File: config.mk
export PLATFORM = asap7
export DESIGN_NAME = poly_load_unit
export DESIGN_NICKNAME = d
export VERILOG_FILES = /design/src/rtl/dilithium_pkg.sv /design/src/rtl/coeff_normalize.sv /design/src/rtl/poly_load_unit.sv
export SDC_FILE = /design/constraint.sdc
export NUM_CORES = 1
export LEC_CHECK = 0
export ABC_CLOCK_PERIOD_IN_PS = 517
export BUFFER_PORTS_ARGS = -buffer_cell BUFx2_ASAP7_75t_R
export CAP_MARGIN = 10
export CORE_MARGIN = 1
export CORE_UTILIZATION = 60
export CORNER = BC
export CTS_BUF_LIST = BUFx8_ASAP7_75t_R
export CTS_CLUSTER_SIZE = 14
export DETAILED_ROUTE_END_ITERATION = 12
export PLACE_DENSITY_LB_ADDON = 0.15
export SLEW_MARGIN = 20
export SYNTH_ARGS = -nofsm -noshare
export SYNTH_HDL_FRONTEND = slang
export SYNTH_SLANG_ARGS = --single-unit
File: constraint.sdc
# times in ps, capacitances in fF
create_clock -name clk -period 517 [get_ports clk]
set_clock_uncertainty 20 [all_clocks]
set_input_delay 77.55 -clock clk [delete_from_list [all_inputs] [get_ports clk]]
set_output_delay 77.55 -clock clk [all_outputs]
set_load 0.5 [all_outputs]
File: src/rtl/dilithium_pkg.sv
// -----------------------------------------------------------------------------
// dilithium_pkg
// Shared constants and types for the polynomial datapath blocks.
//   Q        : coefficient modulus (23-bit value)
//   COEFF_W  : width of one coefficient lane
//   WORD_W   : width of one packed BRAM word (4 lanes)
//   N_COEFFS : coefficients per polynomial
//   N_WORDS  : packed words per polynomial
//   load_state_t : state encoding of the polynomial loader
// -----------------------------------------------------------------------------
package dilithium_pkg;

    localparam int unsigned Q        = 8380417;
    localparam int          COEFF_W  = 24;
    localparam int          LANES    = 4;
    localparam int          WORD_W   = COEFF_W * LANES;
    localparam int          N_COEFFS = 256;
    localparam int          N_WORDS  = N_COEFFS / LANES;

    // IDLE must stay at zero so a reset register value reads as IDLE.
    typedef enum logic [1:0] {
        ST_IDLE  = 2'd0,
        ST_LOAD  = 2'd1,
        ST_DRAIN = 2'd2,
        ST_FIN   = 2'd3
    } load_state_t;

endpackage

File: src/rtl/coeff_normalize.sv
// -----------------------------------------------------------------------------
// coeff_normalize
// Registered single-step reduction of one coefficient into [0, Q).
//   clk         : clock, rising edge
//   rst         : asynchronous reset, active low
//   en          : capture din this cycle
//   signed_mode : 1 = din is two's complement in (-Q, Q), 0 = din in [0, 2Q)
//   din         : raw coefficient
//   dout        : normalised coefficient, bit 23 always 0
//   dout_valid  : dout was captured on the previous edge
// Inputs outside the stated ranges produce an unspecified lane value.
// -----------------------------------------------------------------------------
module coeff_normalize
    import dilithium_pkg::*;
#(
    parameter int unsigned MODULUS = dilithium_pkg::Q
) (
    input  logic               clk,
    input  logic               rst,
    input  logic               en,
    input  logic               signed_mode,
    input  logic [COEFF_W-1:0] din,
    output logic [COEFF_W-1:0] dout,
    output logic               dout_valid
);

    localparam logic [COEFF_W-1:0] MOD_W = COEFF_W'(MODULUS);

    logic [COEFF_W-1:0] r_next;

    // One conditional add (negative signed input) or subtract (unsigned >= Q);
    // the add relies on 24-bit wrap to land in [1, Q).
    always_comb begin
        r_next = din;
        if (signed_mode) begin
            if (din[COEFF_W-1]) begin
                r_next = din + MOD_W;
            end
        end else if (din >= MOD_W) begin
            r_next = din - MOD_W;
        end
    end

    always_ff @(posedge clk or negedge rst) begin
        if (!rst) begin
            dout       <= '0;
            dout_valid <= 1'b0;
        end else begin
            dout_valid <= en;
            if (en) begin
                dout <= {1'b0, r_next[COEFF_W-2:0]};
            end
        end
    end

endmodule

File: src/rtl/poly_load_unit.sv
// -----------------------------------------------------------------------------
// poly_load_unit
// Loads one 256-coefficient polynomial from a valid/ready stream into a BRAM
// write port, normalising each coefficient and packing four per 96-bit word.
//   clk       : clock, rising edge
//   rst       : asynchronous reset, active low
//   start     : request one load (honoured in IDLE only)
//   signed_in : coefficient format, latched with start
//   din       : coefficient, din_valid / din_ready handshake
//   we/addr/dout : registered BRAM write port (web1/addrb1/dib1)
//   done      : one-cycle pulse after the last word write
//   busy      : high outside IDLE
// Pipeline: accept edge -> normalise register -> pack/write register.
// -----------------------------------------------------------------------------
module poly_load_unit
    import dilithium_pkg::*;
#(
    parameter int unsigned Q       = dilithium_pkg::Q,
    parameter int unsigned N_WORDS = dilithium_pkg::N_WORDS
) (
    input  logic              clk,
    input  logic              rst,
    input  logic              start,
    input  logic              signed_in,
    input  logic [23:0]       din,
    input  logic              din_valid,
    output logic              din_ready,
    output logic              we,
    output logic [5:0]        addr,
    output logic [WORD_W-1:0] dout,
    output logic              done,
    output logic              busy
);

    localparam logic [5:0] LAST_WORD = 6'(N_WORDS - 1);
    localparam logic [1:0] LAST_LANE = 2'(LANES - 1);

    load_state_t        state_reg, state_next;
    logic [1:0]         lane_cnt_reg;
    logic [5:0]         word_cnt_reg;
    logic               signed_mode_reg;

    // Position tags travelling alongside the normalise stage.
    logic [1:0]         s1_lane_reg;
    logic [5:0]         s1_word_reg;
    logic [COEFF_W-1:0] s1_data;
    logic               s1_valid;

    // Lanes 0..2 wait here until lane 3 arrives and completes the word.
    logic [COEFF_W-1:0] lane_buf_reg [0:LANES-2];

    logic               we_reg;
    logic [5:0]         addr_reg;
    logic [WORD_W-1:0]  dout_reg;

    logic               accept;
    logic               last_accept;
    logic               last_write_issued;
    logic               s1_word_complete;

    assign accept            = din_valid & din_ready;
    assign last_accept       = accept && (lane_cnt_reg == LAST_LANE)
                                      && (word_cnt_reg == LAST_WORD);
    assign last_write_issued = we_reg && (addr_reg == LAST_WORD);
    assign s1_word_complete  = s1_valid && (s1_lane_reg == LAST_LANE);

    // ---------------- FSM: state register ----------------
    always_ff @(posedge clk or negedge rst) begin
        if (!rst) begin
            state_reg <= ST_IDLE;
        end else begin
            state_reg <= state_next;
        end
    end

    // ---------------- FSM: next state ----------------
    always_comb begin
        state_next = state_reg;
        case (state_reg)
            ST_IDLE:  if (start)             state_next = ST_LOAD;
            ST_LOAD:  if (last_accept)       state_next = ST_DRAIN;
            ST_DRAIN: if (last_write_issued) state_next = ST_FIN;
            ST_FIN:                          state_next = ST_IDLE;
            default:                         state_next = ST_IDLE;
        endcase
    end

    // ---------------- FSM: outputs ----------------
    always_comb begin
        din_ready = 1'b0;
        done      = 1'b0;
        busy      = 1'b1;
        case (state_reg)
            ST_IDLE: busy      = 1'b0;
            ST_LOAD: din_ready = 1'b1;
            ST_FIN:  done      = 1'b1;
            default: ;
        endcase
    end

    // ---------------- accept counters and mode latch ----------------
    always_ff @(posedge clk or negedge rst) begin
        if (!rst) begin
            lane_cnt_reg    <= '0;
            word_cnt_reg    <= '0;
            signed_mode_reg <= 1'b0;
            s1_lane_reg     <= '0;
            s1_word_reg     <= '0;
        end else begin
            if (state_reg == ST_IDLE && start) begin
                lane_cnt_reg    <= '0;
                word_cnt_reg    <= '0;
                signed_mode_reg <= signed_in;
            end else if (accept) begin
                lane_cnt_reg <= lane_cnt_reg + 2'd1;
                if (lane_cnt_reg == LAST_LANE) begin
                    word_cnt_reg <= word_cnt_reg + 6'd1;
                end
            end
            if (accept) begin
                s1_lane_reg <= lane_cnt_reg;
                s1_word_reg <= word_cnt_reg;
            end
        end
    end

    // ---------------- stage 1: normalise ----------------
    coeff_normalize #(
        .MODULUS (Q)
    ) u_norm (
        .clk         (clk),
        .rst         (rst),
        .en          (accept),
        .signed_mode (signed_mode_reg),
        .din         (din),
        .dout        (s1_data),
        .dout_valid  (s1_valid)
    );

    // ---------------- stage 2: lane buffer ----------------
    generate
        for (genvar gi = 0; gi < LANES - 1; gi++) begin : g_lane
            always_ff @(posedge clk or negedge rst) begin
                if (!rst) begin
                    lane_buf_reg[gi] <= '0;
                end else if (s1_valid && s1_lane_reg == 2'(gi)) begin
                    lane_buf_reg[gi] <= s1_data;
                end
            end
        end
    endgenerate

    // ---------------- stage 2: word write ----------------
    // Lane 3 bypasses the buffer and goes straight into the packed word.
    always_ff @(posedge clk or negedge rst) begin
        if (!rst) begin
            we_reg   <= 1'b0;
            addr_reg <= '0;
            dout_reg <= '0;
        end else begin
            we_reg <= s1_word_complete;
            if (s1_word_complete) begin
                addr_reg <= s1_word_reg;
                dout_reg <= {s1_data, lane_buf_reg[2], lane_buf_reg[1], lane_buf_reg[0]};
            end
        end
    end

    assign we   = we_reg;
    assign addr = addr_reg;
    assign dout = dout_reg;

endmodule

# After elaboration in Yosys (flattened, before gate mapping)
# Index checks and enable logic that the tools add are counted.
# word_totals
memories	0
elab_cells	61
register_bits	211
out_inout_bits	106
latchBits	0
inputBits	29
romBits	0
ram_bits	0
# op_classes
n_addsub	4
n_lt_le_gt_ge	1
eq_ne	12
muxes	15
n_bitwise	1
mul	0
shifts	0
n_reduce_logical	14
div	0
# op_table
operator	n
$mux W23	3
$ge A24 B23 Y1 const B	1
$add A23 B23 Y23 const B	1
$sub A23 B23 Y23 const B	1
$mux W6	3
$eq A6 B6 Y1 const B	2
$eq A2 B2 Y1 const B	5
$mux W2	5
$logic_and A1 B1 Y1	8
$pmux W2 S4	1
$add A6 B1 Y6 const B	1
$ne A2 B2 Y1 const B	3
$eq A2 B1 Y1 const B	2
$logic_not A2 Y1	2
$reduce_bool A2 Y1	2
$mux W1	3
$reduce_and A3 Y1	1
$add A2 B1 Y2 const B	1
$reduce_and A2 Y1	1
$and A1 B1 Y1	1

# Depth between registers and ports, before layout
# Gate-level depths: netlist (run 1).
# logic_depth
word_depth	7
ltp_mapped	8
ltp_nobuf	6

# Hierarchy
# From an unflattened synthesis (run 1), not the netlist that was laid out.
# unflattened
hier_cells	1005
area_unflattened_um2	151.326
# modules_own_cells
mod	seq_area_each_um2	cells_each	instances	area_each_um2
poly_load_unit	73.542	764	1	121.262
coeff_normalize	9.098	241	1	30.064

# Worst setup path after synthesis (run 1)
# OpenSTA, ideal clock, no wires.
# synth_timing
kind	input-to-reg
startpoint	input port din[3]
endpoint	register u_norm.dout[15]
arrival_ps	255.1
t_required_ps	482.3
path_stages	8
path_slack_ps	227.2
setup_ps	14.7
n_path_buf	2
cell_sequence	BUFx3 > OR4x1 > OR3x1 > BUFx6f > AO21x2 > AO32x1 > XOR2x2 > OA21x2
# synth_between
elab_chain_cells	3
word_cells_on_any_way	6
cone_classes	add/sub (2); order compare (1); mux (3)
# synth_lines
element	line_no	text
from (decl)	poly_load_unit.sv:25	input logic [23:0] din,
$sub A23 B23 Y23 (tied with other cells)	coeff_normalize.sv:40	r_next = din - MOD_W;
$mux W23 (on tied branches)	coeff_normalize.sv:39, coeff_normalize.sv:36	
$mux W23 (*)	coeff_normalize.sv:35	if (signed_mode) begin
to (signal assigned)	coeff_normalize.sv:51	dout <= {1'b0, r_next[COEFF_W-2:0]};
to (decl)	coeff_normalize.sv:23	output logic [COEFF_W-1:0] dout,
# Mark *: on every way between the ends. The rest lies on a longest branch, timed or not.
# A chain may end at the register's enable or synchronous reset.

# Worst setup path in the final report (run 1)
# layout_timing
startpoint	register s1_lane_reg[0]
endpoint	register dout_reg[7], in the netlist dout[7]
# layout_between
elab_chain_cells	2
# layout_lines
element	line_no	text
from (decl)	poly_load_unit.sv:44	logic [1:0] s1_lane_reg;
from (signal assigned)	poly_load_unit.sv:121	s1_lane_reg <= lane_cnt_reg;
$eq A2 B2 Y1	poly_load_unit.sv:65	assign s1_word_complete = s1_valid && (s1_lane_reg == LAST_LANE);
$logic_and A1 B1 Y1	poly_load_unit.sv:65	
to (signal assigned)	poly_load_unit.sv:164	dout_reg <= {s1_data, lane_buf_reg[2], lane_buf_reg[1], lane_buf_reg[0]};
to (decl)	poly_load_unit.sv:54	logic [WORD_W-1:0] dout_reg;
# No other way between the ends.

==> results.txt, run 1 <==
The flow ran to the end, but the final reports show violations. The checks that failed: max-slew violations. Dividing the detail-routed wire length by the instance count gives 1.88 µm. The largest fanout of any net on the critical path came out at 123. The number of maximum-capacitance constraint violations is 0.

For this run, the number of Yosys warnings is 1. The number of buffers created by CTS came out at 24. The final critical-path required period is 390 ps. The number of inserted filler cells in the final layout came out at 1,318. After detailed routing, the M4 layer carries 258 µm of wire.

In the post-synthesis netlist, the biggest area contributors are DFFASRHQNx1 54%, OA21x2 8.8%, NAND2x1 7.5%. The area used by multi-input combinational logic is 58.8 µm². The number of placement rows came out at 58. The biggest area contributor in the post-synthesis netlist is DFFASRHQNx1. The largest net degree at the start of global routing is 124. For this block, wires on M2 add up to 1000 µm. The net count of the finished layout is 1,313. Setup repair after global routing left no endpoint under its margin. The first-pass iteration count of the detailed router is 3. In the finished design, the share of the clock period the worst path needs comes to 0.754. The worst hold path belongs to the class input port to asynchronous set/reset pin. The area of the die is 315 µm².

The clock input transition at the sequential cells of the worst setup and hold paths came out at 12 ps. The area inside the core boundary is 246 µm². The placed instances occupy a cell area of 167 µm². At the worst endpoint, the arrival time is 416 ps. The path depth of the worst reg2reg path is 5.

For this configuration, the core starts out at a cell density of 0.605. The half-perimeter wire length after placement is 1900 µm. The number of vias per cell after detailed routing is 6.73.

The count of cell types in the netlist is 37. The number of I/O pins is 135. The count of endpoints failing setup in the final report is 0. The y dimension of the die came out at 17.7 µm.

The routed length on M3 is 1320 µm. STA classifies the critical path startpoint as a register. The die is 17.7 µm wide.

For this design the static power due to leakage is 85.7 nW. The repair_antennas step left the layout with diodes totalling 0. The summed negative setup slack over all endpoints is 0 ps.

Compared with the post-synthesis result, the final layout area differs by 16.5%. The max-slew violation count is 86. In this run, post-CTS repair resized a total of 0 instances. The highest clock rate came out at 2.57 GHz. The share of the synthesized area in the top cell type came out at 0.538. The proportion of layout cells with a drive suffix above 1 is 0.323. In this run, synthesis produced a sequential element count of 211.

The worst slew slack as a fraction of its limit is -0.248. At the pin with the least slew margin, the transition time is 399 ps. The part of the Yosys area used for sequential elements came out at 0.538. The hold buffer count at cts is 0.

The number of instances in the synthesized netlist is 969. The number of H-tree levels is 1. The leftover overflow at the end of global routing is 0. The initial DRC count is 276. The post-synth design cell area came out at 149 µm². The total number of clock tree sinks is 211. The maximum clock insertion buffer count is 3.

The number of global-route vias before repair came out at 8,555. The total count of hold-check failures in the final report is 0. The worst endpoint required time came out at 543 ps.

The register with the most flip-flops in the layout has 92 of them. The root cell of the clock tree is BUFx8. TritonCTS built the clock tree. The first global-routing pass estimated 4310 µm of wire. The final layout contains routed wiring with a total length of 2660 µm. STA classifies the critical path endpoint as a register. The count of nets left with antenna violations after detail routing is 0. The worst setup path is of the register to register kind. The detailed-route DRC error count came out at 0. The maximum vdd ir drop came out at 5.55 mV.

The number of buffers inserted by port buffering came out at 130. Across every metal layer, demand over resource in global routing totals 0.101. The per-instance average area after synthesis is 0.154 µm². After routing the design area is 173 µm². The number of setup buffers added after CTS is 0. In this run the power density over the cells is 14,600 nW/µm². The latest clock arrival within the worst-skew pair is 61 ps.

Detailed routing inserted a total of 9,517 vias. The register area is 80.0 µm². Routability-driven placement finished with a final weighted congestion of 0.543.
==> cells by family (layout without fill, tap and decap cells) <==
group                  Yosys count  count (layout)  share of synthesized area
AND/OR/NAND/NOR                294             294                      0.178
AO/OA/AOI/OAI                  250             250                      0.185
flip-flops                     211             211                      0.538
buffers and inverters          183             300                     0.0674
XOR/XNOR                        29              29                     0.0315
other                            2             215                   0.000588
==> layout by cell type, fill, tap and decap left out, types with 2 or more instances in the layout <==
cell type    synthesis  final
AND4x1              12     12
XNOR2x2             17     17
OR5x1                5      5
BUFx2               57    130
OR3x1               18     18
OR2x2                7      7
OR4x1                7      7
AND3x1              27     26
AOI211x1             2      2
BUFx8                0     29
INVx1              121    133
NAND3x1              2      2
OA211x2              2      2
DFFASRHQNx1        211    211
TIEHIx1              1    211
AND2x2              80     80
AOI21x1             74     74
OA31x2               2      2
NOR2x1               5      5
AND5x1               2      2
AO32x1               3      3
XOR2x2              10     10
BUFx6f               2      4
AO221x1              5      5
AOI22x1              2      2
OAI21x1             10     10
AO21x1              15     15
OA21x2             128    128
BUFx16f              0      2
NAND2x1            128    128
TIELOx1              1      4
OA22x2               4      4
XNOR2x1              2      2
==> cells in the mapped netlist (all sizes together) <==
| library cell | count |
|---|---|
| AO221 | 5 |
| AO21 | 16 |
| OA31 | 2 |
| OR3 | 18 |
| TIELO | 1 |
| OR2 | 7 |
| AND5 | 2 |
| AND3 | 27 |
| AOI22 | 2 |
| NOR3 | 1 |
| NAND3 | 2 |
| BUF | 62 |
| NAND2 | 128 |
| NOR2 | 5 |
| OAI21 | 10 |
| INV | 121 |
| XOR2 | 10 |
| AND4 | 12 |
| OR5 | 5 |
| OAI22 | 1 |
| OR4 | 7 |
| DFFASRHQN | 211 |
| OA21 | 128 |
| AOI221 | 1 |
| AND2 | 80 |
| OA22 | 4 |
| AO32 | 3 |
| TIEHI | 1 |
| OA211 | 2 |
| XNOR2 | 19 |
| AOI21 | 74 |
| AOI211 | 2 |
==> worst max-delay path: stages (launching register included) <==
cell	delay, ps
DFFASRHQNx1	49
INVx1	21
AND3x4	48
BUFx6f	64
NAND2x1	19
OA21x2	19
==> layer usage <==
layer	vias to the layer above	global-route usage	part of all wire
M4	105	0.0227	0.097
M7	-	0	0
M2	5308	0.252	0.38
M3	569	0.206	0.50
M5	0	0.0194	0.027
M6	0	0	0
M1	3535	-	-
==> worst paths after layout <==
check                                      start               end  slack (ps)
worst max-delay path              s1_lane_reg[0]           dout[7]         127
worst min-delay path                         rst          dout[33]           8
worst max register to register    s1_lane_reg[0]           dout[7]         127
worst min register to register  lane_buf_reg[35]  lane_buf_reg[35]          21
max in group asynchronous                    rst   word_cnt_reg[5]         324
min in group clk                          din[7]    u_norm.dout[7]          19
==> cell type report <==
class | instances | area share
Tie cell | 215 | 0.0542
Timing Repair Buffer | 138 | 0.0628
Clock inverter | 12 | 0.00303
Multi-Input combinational cell | 573 | 0.339
Sequential cell | 211 | 0.461
Clock buffer | 29 | 0.0293
Inverter | 121 | 0.0305
Tap cell | 116 | 0.0195
==> power by group <==
group / internal [mW] / switching (mW) / leakage (nW)
Clock: 0.257 / 0.208 / 4.61
Sequential: 1.02 / 0.196 / 25.9
Combinational: 0.470 / 0.385 / 55.2
==> metrics by stage <==
stage / util / instances / hold slack (ps) / total power [mW] / worst slack, ps
2_1_floorplan: - / 1182 / 19.5 / 1.82 / 227
3_3_place_gp: 0.679 / 1371 / 20.4 / 2.06 / 204
5_1_grt: 0.705 / 1415 / 6.18 / 2.61 / 193
6_report: 0.705 / 1415 / 7.89 / 2.53 / 127
4_1_cts: 0.702 / 1412 / 16.2 / 2.53 / 201
3_5_place_dp: 0.679 / 1371 / 20.9 / 2.08 / 202
(Power assumes the default switching activity.)
==> inputs of run 2 (changes only) <==
Settings changed: ABC_CLOCK_PERIOD_IN_PS 517 to 340, CORE_UTILIZATION 60 to 55.
Clock period 517 ps to 340 ps, I/O delays scaled along.
==> run 2 against run 1 <==
Net effect:
- the flow now finishes without violations
- maximum frequency up 52%
- global-route usage down 0.40 points
- sequential share of layout area down 0.24 points
- combinational power up 51%
- clock-buffer cell count down 2
- setup slack worse by 44 ps
- worst hold slack worse by 3.9 ps
- power up 51%
- via count up 0.14%
- cell count up 1.3%
- die area up 8.0%
- utilization down 4.9 points
- critical path type unchanged
- critical endpoint is now word_cnt_reg[4]
- largest power group unchanged
- highest routed layer unchanged
==> results.txt, run 2 (synthesized netlist as in run 1, its figures left out) <==
The first-pass iteration count of the detailed router came out at 3. The number of buffer and inverter stages on the critical path is 1. The run finished with clean final reports. The initial standard-cell utilization of the core is 0.560.

The detailed-route DRC error count is 0. Gates resized during post-CTS repair numbered 0. The path category of the worst min-delay check is input port to register. The total area inside the core boundary comes to 266 µm². The count of endpoints failing setup in the final report came out at 0. Hold repair after CTS inserted 7 buffers. The worst setup slack before clock tree synthesis came out at 50.4 ps. The number of placement rows came out at 60. For the pin with the worst max-slew slack, the measured transition is 128 ps. The relative contribution of sequential cells to total power is 0.481. The highest clock rate came out at 3.90 GHz.

The overall track demand over capacity in global routing is 0.0974. The register with the most flip-flops in the layout has 92 of them. The number of vias per cell after detailed routing came out at 6.65. The internal power came out at 2.61 mW. Once the clock tree was built, the setup fixing pass inserted 0 buffers.

The routed wire length is 2730 µm. Data on the critical path arrives at its endpoint at 285 ps. The net switching component of the power is 1.21 mW.

The maximum vdd ir drop came out at 9.79 mV. The largest fanout of any net on the critical path is 7. The critical path endpoint category is a register. In this run the count of I/O pins placed on the die edge is 135.

The number of vias after detailed routing came out at 9,530. The clock drives 211 sinks. The area of the die is 340 µm². In the final design database the tool counted 1,328 nets.

The summed negative setup slack over all endpoints is 0 ps. The tool flagged a number of max-cap violations equal to 0. The clock input transition at the sequential cells of the worst setup and hold paths came out at 11 ps. The half-perimeter wire length after placement is 1970 µm. The largest individual stage delay along the critical path comes from the cell DFFASRHQNx1. The worst slew slack as a fraction of its limit came out at 0.600. The worst setup path is of the register to register kind. The final critical-path required period is 256 ps. The first global-routing pass estimated 4440 µm of wire. Broken down by cell family, the worst path's largest delay share belongs to simple AND/OR/NAND/NOR gates. The number of inserted diodes came out at 0.

Final hold analysis gives a worst-case slack of 3.99 ps. The largest net degree at the start of global routing is 57. The startpoint type of the worst setup path is a register. The total count of hold-check failures in the final report is 0.

The post-synthesis to final-layout area growth is 17.1%. The root cell of the clock tree is BUFx8. The count of nets left with antenna violations after detail routing is 0. The setup slack after layout is 83.8 ps.

In this run, the number of DRC markers left after iteration 0 of detailed routing was 262. The number of global-route vias before repair came out at 8,726. The ratio of total power to cell area is 21,900 nW/µm². Setup repair after global routing left no endpoint under its margin. The proportion of layout cells with a drive suffix above 1 came out at 0.334. The worst endpoint required time is 368 ps. The y dimension of the die is 18.4 µm.

Counting the buffers created by CTS gives 24. At the end of routability-driven placement, the weighted congestion stood at 0.540. The post-detailed-route wirelength per cell is 1.90 µm. The max-slew violation count is 0. The number of H-tree levels came out at 1. The share of the clock period used by the worst path after layout came out at 0.754. The number of buffers inserted by port buffering came out at 130.

Summed over all cells, the static leakage comes to 86.4 nW. The leftover overflow at the end of global routing came out at 0. Walking the worst path, the cells encountered are INVx1 > OR5x1 > OR3x1 > OR3x1 > XOR2x2 > AND2x2. The final standard cell utilization of the core came out at 0.655. The latest clock arrival within the worst-skew pair came out at 61 ps.

The width of the die came out at 18.4 µm. The clock power share is 0.180. The clock passes through at most 3 buffers. The fraction of power spent switching nets came out at 0.317. The biggest cell delay along the critical path came out at 62 ps. The part of the total power dissipated in combinational logic is 0.338.

The TritonCTS clock tree is done. The most numerous cell type found on the critical path is OR3x1. Leaving out fill and tap cells, the most frequent cells in the layout are 211 x DFFASRHQNx1, 211 x TIEHIx1, 136 x BUFx2.
==> run 2: changes by cell type in the layout (fill, tap and decap cells not counted) <==
cell     delta
BUFx6f      +4
INVx1       -5
BUFx2       +6
BUFx3       +7
BUFx8       -2
BUFx16f     -2
INVx2       +5
INVx3       +1
==> run 2: power by group through the flow <==
stage / logic [mW] / registers (mW) / clock network [mW]
floorplan: 0.967 / 1.81 / 0
global placement: 1.28 / 1.85 / 0
detailed placement: 1.30 / 1.86 / 0
CTS: 1.30 / 1.84 / 0.692
global route: 1.37 / 1.86 / 0.721
finish: 1.29 / 1.84 / 0.688
==> run 2: through the flow <==
| step | instances | power, mW | area [µm²] |
|---|---|---|---|
| 2_1_floorplan | 1182 | 2.77 | 158 |
| 3_3_place_gp | 1386 | 3.13 | 168 |
| 3_5_place_dp | 1386 | 3.16 | 168 |
| 4_1_cts | 1433 | 3.83 | 174 |
| 5_1_grt | 1433 | 3.95 | 174 |
| 6_report | 1433 | 3.82 | 174 |
==> run 2: layout make-up <==
cell class / instances / area [µm²]
fill: 1470 / 91.7
sequential: 211 / 80.0
multi-input combinational: 573 / 58.8
timing repair buffer: 153 / 11.9
tie: 215 / 9.40
inverter: 121 / 5.29
clock buffer: 27 / 4.72
tap: 120 / 3.50
clock inverter: 13 / 0.671
==> run 2: path summary, 6_finish.rpt <==
path / from / endpoint / slack (ps) / cells past startpoint
worst max-delay path: state_reg[1] / word_cnt_reg[4] / 84 / 6
worst min-delay path: din[11] / u_norm.dout[11] / 4 / 3
worst max register to register: state_reg[1] / word_cnt_reg[4] / 84 / 6
worst min register to register: lane_buf_reg[52] / lane_buf_reg[52] / 21 / 1
max in group asynchronous: rst / dout[61] / 209 / 4
min in group asynchronous: rst / addr[3] / 10 / 3
==> run 2: worst reg2reg max path: cells and delay by family (launching register included) <==
kind / cells / stage delay (ps)
DFF: 1 / 62
and+or+nand+nor: 4 / 119
xor gates and xnor gates: 1 / 29
buffers and inverters: 1 / 14
==> run 2: routing by layer <==
| metal | part of all wire | wire, µm | up-vias | GRT usage |
|---|---|---|---|---|
| M1 | - | - | 3564 | - |
| M2 | 0.39 | 1050 | 5345 | 0.244 |
| M3 | 0.49 | 1340 | 521 | 0.195 |
| M4 | 0.093 | 253 | 100 | 0.0221 |
| M5 | 0.029 | 80 | 0 | 0.0198 |
| M6 | 0 | 0 | 0 | 0 |
| M7 | 0 | 0 | - | 0 |
==> inputs of run 3 (changes only) <==
Settings changed: ABC_CLOCK_PERIOD_IN_PS 340 to 220.
Clock period 340 ps to 220 ps, I/O delays scaled along.
==> run 3 against run 2 <==
Net effect:
- utilization is 3.1 points higher
- critical path type is now register to output pin
- routed wire length is 3.7% higher
- clock-buffer cell count is 2 higher
- non-clock buffer count is 85 higher
- die area stayed put
- sequential cell count stayed put
==> results.txt, run 3 (synthesized netlist as in run 1, its figures left out) <==
The maximum clock insertion buffer count is 3. The number of stages on the worst hold path is 5. For this run, global-route usage on M2 was measured as 0.245. The non-filler instance count after layout came out at 1,519. In this run the most used layer during global routing was M2. The largest net degree at the start of global routing came out at 39. The share of the clock period used by the worst path after layout came out at 0.970.

The ratio of total power to cell area came out at 32,800 nW/µm². Setup repair after global routing left no endpoint under its margin. The number of H-tree levels came out at 1. The area inside the core boundary came out at 266 µm². The area growth from synthesis to layout is 22.7%. The number of clock buffers added by TritonCTS is 24. The total number of clock tree sinks came out at 211. The latest clock arrival within the worst-skew pair came out at 61 ps. The filler cells instantiated in the layout total 1,433. The flow ran to the end, and the final reports show no timing, DRC or antenna violations. The number of global-route vias before repair is 9,129. The final standard cell utilization of the core came out at 0.687. The count of endpoints failing setup in the final report came out at 0. The path category of the worst min-delay check is input port to register. In the routed design, unresolved DRC markers number 0. The worst register-to-register path begins at state_reg[1].

The number of vias after detailed routing is 9,851. The routed wire length came out at 2830 µm. The worst slew slack as a fraction of its limit came out at 0.543. The first-pass GRT wire length came out at 4550 µm. At the pin with the least slew margin, the transition time is 146 ps. The number of flip-flops in the largest register is 92. Clock-pin slew was measured on the worst setup and hold paths at 12 ps.

The initial standard-cell utilization of the core came out at 0.560. 0 antenna diodes ended up in the layout. The final layout contains 1,413 nets. Of the cells placed in the final design, the portion with a size suffix greater than 1 is 0.373. Once placement finished, the instance area stood at 175 µm². Measured along the y axis, the die boundary spans 18.4 µm.

Port buffering added 130 buffers. The post-detailed-route wirelength per cell came out at 1.86 µm. The critical path in this run is classified as register to output pin. The initial DRC count came out at 345.

The half-perimeter wire length after placement came out at 2090 µm. Counting cells, the worst reg-to-reg path comes to 6. For this run, the total global-route usage over all layers was measured as 0.100.

Of all nets on the critical path, the largest fanout is 3. From left edge to right edge, the die measures 18.4 µm. The M4 track utilization from global routing came out at 0.0203. The minimum setup slack among reg-to-reg paths came out at 7 ps. Summing all non-filler instances in the final layout gives an area of 183 µm². Summed over all failing endpoints, the final setup total negative slack is 0 ps. The number of vias per cell after detailed routing came out at 6.49. In the layout the commonest cells are 211 x DFFASRHQNx1, 211 x TIEHIx1, 152 x BUFx2. The number of maximum-capacitance constraint violations is 0. The maximum vdd ir drop is 16.6 mV. The global-route track usage on M3 is 0.208.

The worst register-to-register path ends at word_cnt_reg[4]. The leakage power of the design came out at 94.3 nW. 135 I/O pins were placed. The placer congestion estimate is 0.542.

The total count of hold-check failures in the final report is 0. The area of the die came out at 340 µm². Counting tap cells, the placed design contains a total of 1,454 instances. STA classifies the critical path endpoint as an output pin. The critical hold path startpoint is din_valid. STA puts the critical path data required time at 167 ps. The root buffer cell chosen for the clock tree is BUFx8. For hold timing, the worst endpoint is s1_word_reg[4].

The worst setup path is launched from a register. The number of placement rows is 60. The final critical-path required period came out at 214 ps.

The count of nets left with antenna violations after detail routing came out at 0. The max-slew violation count is 0. Data on the critical path arrives at its endpoint at 161 ps. Derived from the worst setup path, the maximum achievable clock frequency is 4.68 GHz. The first-pass iteration count of the detailed router is 4.

The TritonCTS clock tree is done. The leftover overflow at the end of global routing came out at 0.
-- run 3: changes by cell type in the layout (fill, tap and decap cells not counted), moves of 2 or more --
cell / delta
BUFx3: +56
INVx2: -3
BUFx2: +16
BUFx8: +2
BUFx6f: +13
INVx1: +3
-- run 3: metal layers --
layer / vias to the layer above / wire length (µm)
M1: 3735 / -
M5: 0 / 79
M7: - / 0
M4: 97 / 274
M3: 593 / 1430
M2: 5426 / 1040
M6: 0 / 0
-- run 3: cell type report --
cell class	instances	area [µm²]	area share
repair buffers	238	19.8	0.109
tie cells	215	9.40	0.0515
clock buffers	29	5.07	0.0278
clock inverters	12	0.525	0.00287
inverters	121	5.32	0.0291
well taps	120	3.50	0.0192
multi-input cells	573	58.9	0.323
flip-flops and latches	211	80.0	0.438
-- run 3: worst max path at each step --
stage | from | end | cells past startpoint
after CTS | state_reg[0] | din_ready | 4
final | state_reg[0] | din_ready | 4
after floorplan | din[5] | u_norm.dout[15] | 8
after global placement | din[11] | u_norm.dout[15] | 8
after detailed placement | din[11] | u_norm.dout[15] | 8
after global routing | state_reg[1] | din_ready | 3
-- run 3: critical path, cell delays in order, from the launching register on --
cell and delay [ps]:
DFFASRHQNx1 42, BUFx3 19, INVx2 9, AND2x2 16
BUFx2 13
-- run 3: metrics by stage --
step / power (mW) / worst slack (ps) / hold slack (ps)
after CTS: 6.02 / 2.27 / 0.0840
final: 6.00 / 6.49 / 1.80
after floorplan: 4.29 / -21.0 / -3.90
after detailed placement: 4.94 / -19.5 / 20.9
after global placement: 4.90 / -18.0 / 20.6
after global routing: 6.20 / 0.492 / 0.515
-- run 3: report_power, final --
part	internal [mW]	switching, mW	total (mW)
Combinational	1.13	0.956	2.08
Sequential	2.39	0.436	2.82
Clock	0.604	0.485	1.09
Total	4.12	1.88	6.00
-- run 3: repair_timing --
action	in CTS	in global routing
gates resized for setup	1	0
endpoints found under the setup margin	1	1
setup buffers	0	1
endpoints found under the hold margin	58	2
pin swaps	0	0
hold buffers	21	2
gates cloned	0	0
